**src/rtl/ascon_pkg.sv**
```systemverilog
// Shared types, constants and the single-round function for the Ascon-128
// decrypt datapath and its p^b permutation core.
package ascon_pkg;

  typedef logic [63:0]      word_t;
  typedef logic [4:0][63:0] ascon_state_t;

  localparam word_t       DOMAIN_SEP = 64'h1;
  localparam int unsigned RATE_IDX   = 0;

  typedef enum logic [2:0] {
    IDLE,
    AD0_WAIT,
    AD1_WAIT,
    CT0,
    CT0_WAIT,
    DONE
  } dec_state_e;

  function automatic word_t ror64(input word_t x, input int unsigned n);
    return (x >> n) | (x << (64 - n));
  endfunction

  // One Ascon round: constant addition, bitsliced 5-bit S-box, linear diffusion.
  function automatic ascon_state_t ascon_round(input ascon_state_t s, input logic [7:0] rc);
    word_t x0, x1, x2, x3, x4, t0, t1, t2, t3, t4;
    x0 = s[0];
    x1 = s[1];
    x2 = s[2] ^ {56'h0, rc};
    x3 = s[3];
    x4 = s[4];
    x0 = x0 ^ x4;
    x4 = x4 ^ x3;
    x2 = x2 ^ x1;
    t0 = ~x0 & x1;
    t1 = ~x1 & x2;
    t2 = ~x2 & x3;
    t3 = ~x3 & x4;
    t4 = ~x4 & x0;
    x0 = x0 ^ t1;
    x1 = x1 ^ t2;
    x2 = x2 ^ t3;
    x3 = x3 ^ t4;
    x4 = x4 ^ t0;
    x1 = x1 ^ x0;
    x0 = x0 ^ x4;
    x3 = x3 ^ x2;
    x2 = ~x2;
    x0 = x0 ^ ror64(x0, 19) ^ ror64(x0, 28);
    x1 = x1 ^ ror64(x1, 61) ^ ror64(x1, 39);
    x2 = x2 ^ ror64(x2, 1) ^ ror64(x2, 6);
    x3 = x3 ^ ror64(x3, 10) ^ ror64(x3, 17);
    x4 = x4 ^ ror64(x4, 7) ^ ror64(x4, 41);
    return {x4, x3, x2, x1, x0};
  endfunction

endpackage

```
**src/rtl/ascon_permutation.sv**
```systemverilog
// Ascon p^b core, one round per clock. done_o pulses ROUNDS_B edges after the
// edge that samples start_i; state_o holds the result until the next start.
module ascon_permutation
  import ascon_pkg::*;
#(
  parameter int ROUNDS_B = 6
) (
  input  logic         clk,
  input  logic         rst_n,
  input  logic         start_i,
  input  ascon_state_t state_i,
  output ascon_state_t state_o,
  output logic         done_o
);

  // p^b uses the last b of the twelve round constants.
  localparam logic [3:0] FIRST_RND = 4'(12 - ROUNDS_B);
  localparam logic [3:0] LAST_CNT  = 4'(ROUNDS_B - 1);

  logic         busy_q, busy_d;
  logic [3:0]   cnt_q, cnt_d;
  ascon_state_t st_q, st_d;
  logic         done_q, done_d;
  logic [3:0]   rnd;
  logic [7:0]   rc;

  assign rnd = FIRST_RND + cnt_q;
  assign rc  = {4'hf - rnd, rnd};

  always_comb begin
    busy_d = busy_q;
    cnt_d  = cnt_q;
    st_d   = st_q;
    done_d = 1'b0;
    if (busy_q) begin
      st_d  = ascon_round(st_q, rc);
      cnt_d = cnt_q + 4'd1;
      if (cnt_q == LAST_CNT) begin
        busy_d = 1'b0;
        done_d = 1'b1;
      end
    end else if (start_i) begin
      st_d   = state_i;
      cnt_d  = '0;
      busy_d = 1'b1;
    end
  end

  always_ff @(posedge clk or negedge rst_n) begin
    if (!rst_n) begin
      busy_q <= 1'b0;
      cnt_q  <= '0;
      st_q   <= '0;
      done_q <= 1'b0;
    end else begin
      busy_q <= busy_d;
      cnt_q  <= cnt_d;
      st_q   <= st_d;
      done_q <= done_d;
    end
  end

  assign state_o = st_q;
  assign done_o  = done_q;

endmodule

```
**src/rtl/ascon_decrypt.sv**
```systemverilog
// Ascon-128 decrypt data phase: absorbs A0/A1, applies domain separation, then
// decrypts C0/C1 and returns the pre-finalization state for tag generation.
module ascon_decrypt
  import ascon_pkg::*;
#(
  parameter int ROUNDS_B = 6
) (
  input  logic             clk,
  input  logic             rst_n,
  input  logic             start,
  input  ascon_state_t     state_in,
  input  logic [1:0][63:0] associated_data,
  input  logic [1:0][63:0] ciphertext,
  output logic [1:0][63:0] plaintext,
  output ascon_state_t     state_out,
  output logic             done
);

  // start is a level request honoured only in IDLE; done is a one-cycle pulse.
  // perm_start/perm_done are single-cycle pulses: one launch, one completion.
  dec_state_e       fsm_q, fsm_d;
  ascon_state_t     s_q, s_d, sout_q, sout_d, perm_state;
  logic [1:0][63:0] pt_q, pt_d;
  logic             done_q, done_d;
  logic             perm_start_q, perm_start_d, perm_done;

  ascon_permutation #(.ROUNDS_B(ROUNDS_B)) u_perm (
    .clk    (clk),
    .rst_n  (rst_n),
    .start_i(perm_start_q),
    .state_i(s_q),
    .state_o(perm_state),
    .done_o (perm_done)
  );

  always_comb begin
    fsm_d        = fsm_q;
    s_d          = s_q;
    pt_d         = pt_q;
    sout_d       = sout_q;
    done_d       = 1'b0;
    perm_start_d = 1'b0;
    case (fsm_q)
      IDLE: if (start) begin
        s_d           = state_in;
        s_d[RATE_IDX] = state_in[RATE_IDX] ^ associated_data[0];
        perm_start_d  = 1'b1;
        fsm_d         = AD0_WAIT;
      end
      AD0_WAIT: if (perm_done) begin
        s_d           = perm_state;
        s_d[RATE_IDX] = perm_state[RATE_IDX] ^ associated_data[1];
        perm_start_d  = 1'b1;
        fsm_d         = AD1_WAIT;
      end
      AD1_WAIT: if (perm_done) begin
        s_d    = perm_state;
        s_d[4] = perm_state[4] ^ DOMAIN_SEP;
        fsm_d  = CT0;
      end
      CT0: begin
        pt_d[0]       = ciphertext[0] ^ s_q[RATE_IDX];
        s_d[RATE_IDX] = ciphertext[0];
        perm_start_d  = 1'b1;
        fsm_d         = CT0_WAIT;
      end
      // Last block: no permutation follows, finalization takes over the state.
      CT0_WAIT: if (perm_done) begin
        pt_d[1]       = ciphertext[1] ^ perm_state[RATE_IDX];
        s_d           = perm_state;
        s_d[RATE_IDX] = ciphertext[1];
        fsm_d         = DONE;
      end
      DONE: begin
        sout_d = s_q;
        done_d = 1'b1;
        fsm_d  = IDLE;
      end
      default: fsm_d = IDLE;
    endcase
  end

  always_ff @(posedge clk or negedge rst_n) begin
    if (!rst_n) begin
      fsm_q        <= IDLE;
      s_q          <= '0;
      pt_q         <= '0;
      sout_q       <= '0;
      done_q       <= 1'b0;
      perm_start_q <= 1'b0;
    end else begin
      fsm_q        <= fsm_d;
      s_q          <= s_d;
      pt_q         <= pt_d;
      sout_q       <= sout_d;
      done_q       <= done_d;
      perm_start_q <= perm_start_d;
    end
  end

  assign plaintext = pt_q;
  assign state_out = sout_q;
  assign done      = done_q;

endmodule

```
**config.mk**
```make
export PLATFORM = ihp-sg13g2
export DESIGN_NAME = ascon_decrypt
export DESIGN_NICKNAME = d
export VERILOG_FILES = /design/src/rtl/ascon_pkg.sv /design/src/rtl/ascon_permutation.sv /design/src/rtl/ascon_decrypt.sv
export SDC_FILE = /design/constraint.sdc
export NUM_CORES = 2
export LEC_CHECK = 0
export ABC_AREA = 1
export BUFFER_PORTS_ARGS = -buffer_cell sg13g2_buf_2
export CAP_MARGIN = 20
export CORE_ASPECT_RATIO = 1.4
export CORE_UTILIZATION = 30
export CTS_CLUSTER_SIZE = 7
export DETAILED_ROUTE_END_ITERATION = 16
export PLACE_DENSITY_LB_ADDON = 0.15
export SLEW_MARGIN = 40
export SYNTH_ARGS = -nofsm -noshare
export SYNTH_HDL_FRONTEND = slang
export SYNTH_SLANG_ARGS = --single-unit
```
**constraint.sdc**
```tcl
create_clock -name clk -period 2.2 [get_ports clk]
set_clock_uncertainty 0.2 [all_clocks]
set_input_delay 0.22 -clock clk [delete_from_list [all_inputs] [get_ports clk]]
set_output_delay 0.22 -clock clk [all_outputs]
set_load 0.01 [all_outputs]
```
==> impl_metrics.json <==
{
  "status": "finished, final reports clean",
  "synth_cells": 7771,
  "io_buffers": 1027,
  "drc": 0,
  "rows": 195,
  "worstMarginPinSlew_ns": 0.6668,
  "cp_max_fo": 8,
  "viasPerCell": 6.318,
  "pin_count": 1028,
  "clock-root-buffer": "buf_16",
  "ys_ff_latch": 1099,
  "worstSetupStartpointType": "flop",
  "fanout_violations": 0,
  "fin_nets": 10800,
  "slew_violations": 0,
  "finalSetupViolCount": 0,
  "finalCritPeriodShare_pct": 95.91,
  "drt-total-wl_um": 470700,
  "dpl.hpwl_um": 403600,
  "stdcell_area_mm2": 0.1498,
  "antenna_found_initial": 7,
  "start_util_pct": 30.16,
  "maxSlewHeadroom_pct": 73.41,
  "yosys_warnings": 1,
  "fin_crit_ns": 2.110,
  "cts_num_sinks": 1099,
  "insertion_delay_ns": 0.42,
  "placed_area_mm2": 0.1311,
  "cts_tree": "done",
  "tns_ns": 0,
  "grt_pass1_vias": 63370,
  "clockBufferDepth": 4,
  "netlist.area_leader.share_pct": 45.82,
  "ant_nets": 0,
  "fin_util_pct": 38.46,
  "finalHoldViolCount": 0,
  "cp.arrival_ns": 2.20,
  "syn_avg_cell_area_um2": 15.12,
  "area_delta_synth_final_pct": 27.52,
  "htree_levels": 5,
  "yosysSeqAreaShare_pct": 45.82,
  "gp_congestion": 0.6316,
  "ys_types": 30,
  "syn-num-nets": 8350,
  "max_freq_ghz": 0.4739,
  "coreArea_mm2": 0.3895,
  "drt_iter0_markers": 5252,
  "die_h_um": 775.5,
  "cp.required_ns": 2.29,
  "crit_type": "flop to flop",
  "drive_gt1_share_pct": 14.78,
  "taps": 0,
  "post_drt_wl_per_cell_um": 46.06,
  "firstDrtPassIters": 5,
  "track_usage_pct": 13.36,
  "end_kind": "flop",
  "rsz0062_at_grt": "no",
  "yosys-top-cells-area": "dfrbpq_1 (46%), o21ai_1 (13%), xnor2_1 (13%)",
  "numCtsBuffers": 198,
  "grt_pass1_wl_um": 618900,
  "maxCapViolCount": 0,
  "synth_area_leader_cell": "dfrbpq_1",
  "route.vias.total": 64560,
  "path_clk_slew_ns": 0.03,
  "die_w_um": 563.9,
  "hold_class": "flop to flop",
  "synth.cell_area_mm2": 0.1175,
  "grt_overflow_total": 0,
  "fp.dieArea_mm2": 0.4373,
  "grt_max_degree": 9
}
## path summary, 6_finish.rpt
kind | from | endpoint | slack (ns) | depth (start not counted)
min in group asynchronous | rst_n | u_perm.state_o[209]$_DFFE_PN0P_ | 0.27 | 2
max reg2reg | fsm_q[2]$_DFFE_PN0P_ | s_q[31]$_DFFE_PN0P_ | 0.09 | 17
max | fsm_q[2]$_DFFE_PN0P_ | s_q[31]$_DFFE_PN0P_ | 0.09 | 17
min | state_out[309]$_DFFE_PN0P_ | state_out[309]$_DFFE_PN0P_ | 0.08 | 2
min reg2reg | state_out[309]$_DFFE_PN0P_ | state_out[309]$_DFFE_PN0P_ | 0.08 | 2
max in group asynchronous | rst_n | state_out[239]$_DFFE_PN0P_ | 0.50 | 5
## state kept, by name, indices dropped and copies added, names as in the netlist
signal,flops
perm_start_q,1
u_perm.cnt_q,4
u_perm.busy_q,1
u_perm.state_o,320
u_perm.done_o,1
fsm_q,3
s_q,320
done,1
state_out,320
plaintext,128
## cell usage in the layout, fill, tap and decap left out, types with 8 or more instances in the layout
cell type      count
a22oi_1          119
nand3_1          100
inv_1            613
xnor2_1         1050
buf_2           1187
xor2_1           344
buf_4             40
dfrbpq_1        1099
buf_16           203
nand2b_1          70
nor2_1           260
o21ai_1         1745
a21oi_1          274
nand2_1         1351
inv_2              8
dlygate4sd3_1    577
nand2_2           18
buf_8             44
buf_1           1077
nand4_1           10
## worst max-delay path: stages (launching register included)
cell      delay [ns]
dfrbpq_1        0.24
nor2_1          0.08
inv_2           0.05
nor2_2          0.05
nor2_2          0.09
inv_2           0.05
nor2_2          0.08
inv_1           0.05
a22oi_1         0.18
inv_2           0.08
a21oi_2         0.09
buf_8           0.12
buf_2           0.11
buf_2           0.08
buf_1           0.14
buf_2           0.17
buf_1           0.09
o21ai_1         0.05
## kinds of logic (layout without fill, tap and decap cells)
group | Yosys count | count (layout) | share of synthesized area [%]
XOR/XNOR | 1394 | 1394 | 17.22
AO/OA/AOI/OAI | 2142 | 2142 | 16.74
other | 0 | 2 | 0
AND/OR/NAND/NOR | 1827 | 1827 | 11.69
multiplexers | 5 | 5 | 0.07722
flip-flops | 1099 | 1099 | 45.82
buffers and inverters | 1304 | 3750 | 8.446
## area by class of cell
type | count | area [µm²]
Sequential cell | 1099 | 53840
Inverter | 622 | 3406
Clock buffer | 201 | 9117
Timing Repair Buffer | 2927 | 29720
Fill cell | 24870 | 239700
Multi-Input combinational cell | 5368 | 53740
Antenna cell | 2 | 10.89
## synth_stat cells
library cell	n
o21ai_1	1745
nand2_1	1351
dfrbpq_1	1099
xnor2_1	1050
inv_1	613
buf_1	487
xor2_1	344
a21oi_1	274
nor2_1	261
a22oi_1	119
nand3_1	100
buf_2	96
nand2b_1	70
buf_8	54
buf_4	37
nand2_2	18
nand4_1	10
inv_2	8
buf_16	6
nand3b_1	6
mux2_1	5
nor2_2	4
nor2b_1	4
a21oi_2	3
dlygate4sd2_1	2
a221oi_1	1
inv_4	1
nand2b_2	1
nor4_1	1
or2_1	1
## metal layers
layer | part of all wire, % | wire length, µm | track usage [%] | vias to the layer above
Metal2 | 45 | 213900 | 29.89 | 31130
Metal5 | 0.18 | 868 | 0.01540 | -
Metal1 | - | - | - | 30790
Metal4 | 8.6 | 40290 | 2.350 | 88
Metal3 | 46 | 215700 | 22.02 | 2558
## stage by stage
step | cells | setup slack (ns) | hold WS, ns
after floorplan | 7771 | 0.5882 | 0.07507
after global placement | 9424 | 0.1066 | 0.07825
after detailed placement | 9429 | 0.02200 | 0.07993
after CTS | 10210 | 0.02965 | 0.01997
after global routing | 10220 | 0.002397 | 0.001967
final | 10220 | 0.09005 | 0.08376
## what timing repair did
item,4_1_cts,5_1_grt
hold buffers,577,0
gates resized for setup,0,12
hold endpoints to repair,451,0
setup buffers,0,10
endpoints found under the setup margin,0,50
Power is not shown: default switching activity piles up to over one toggle a cycle in this logic, so the estimate is an artifact.
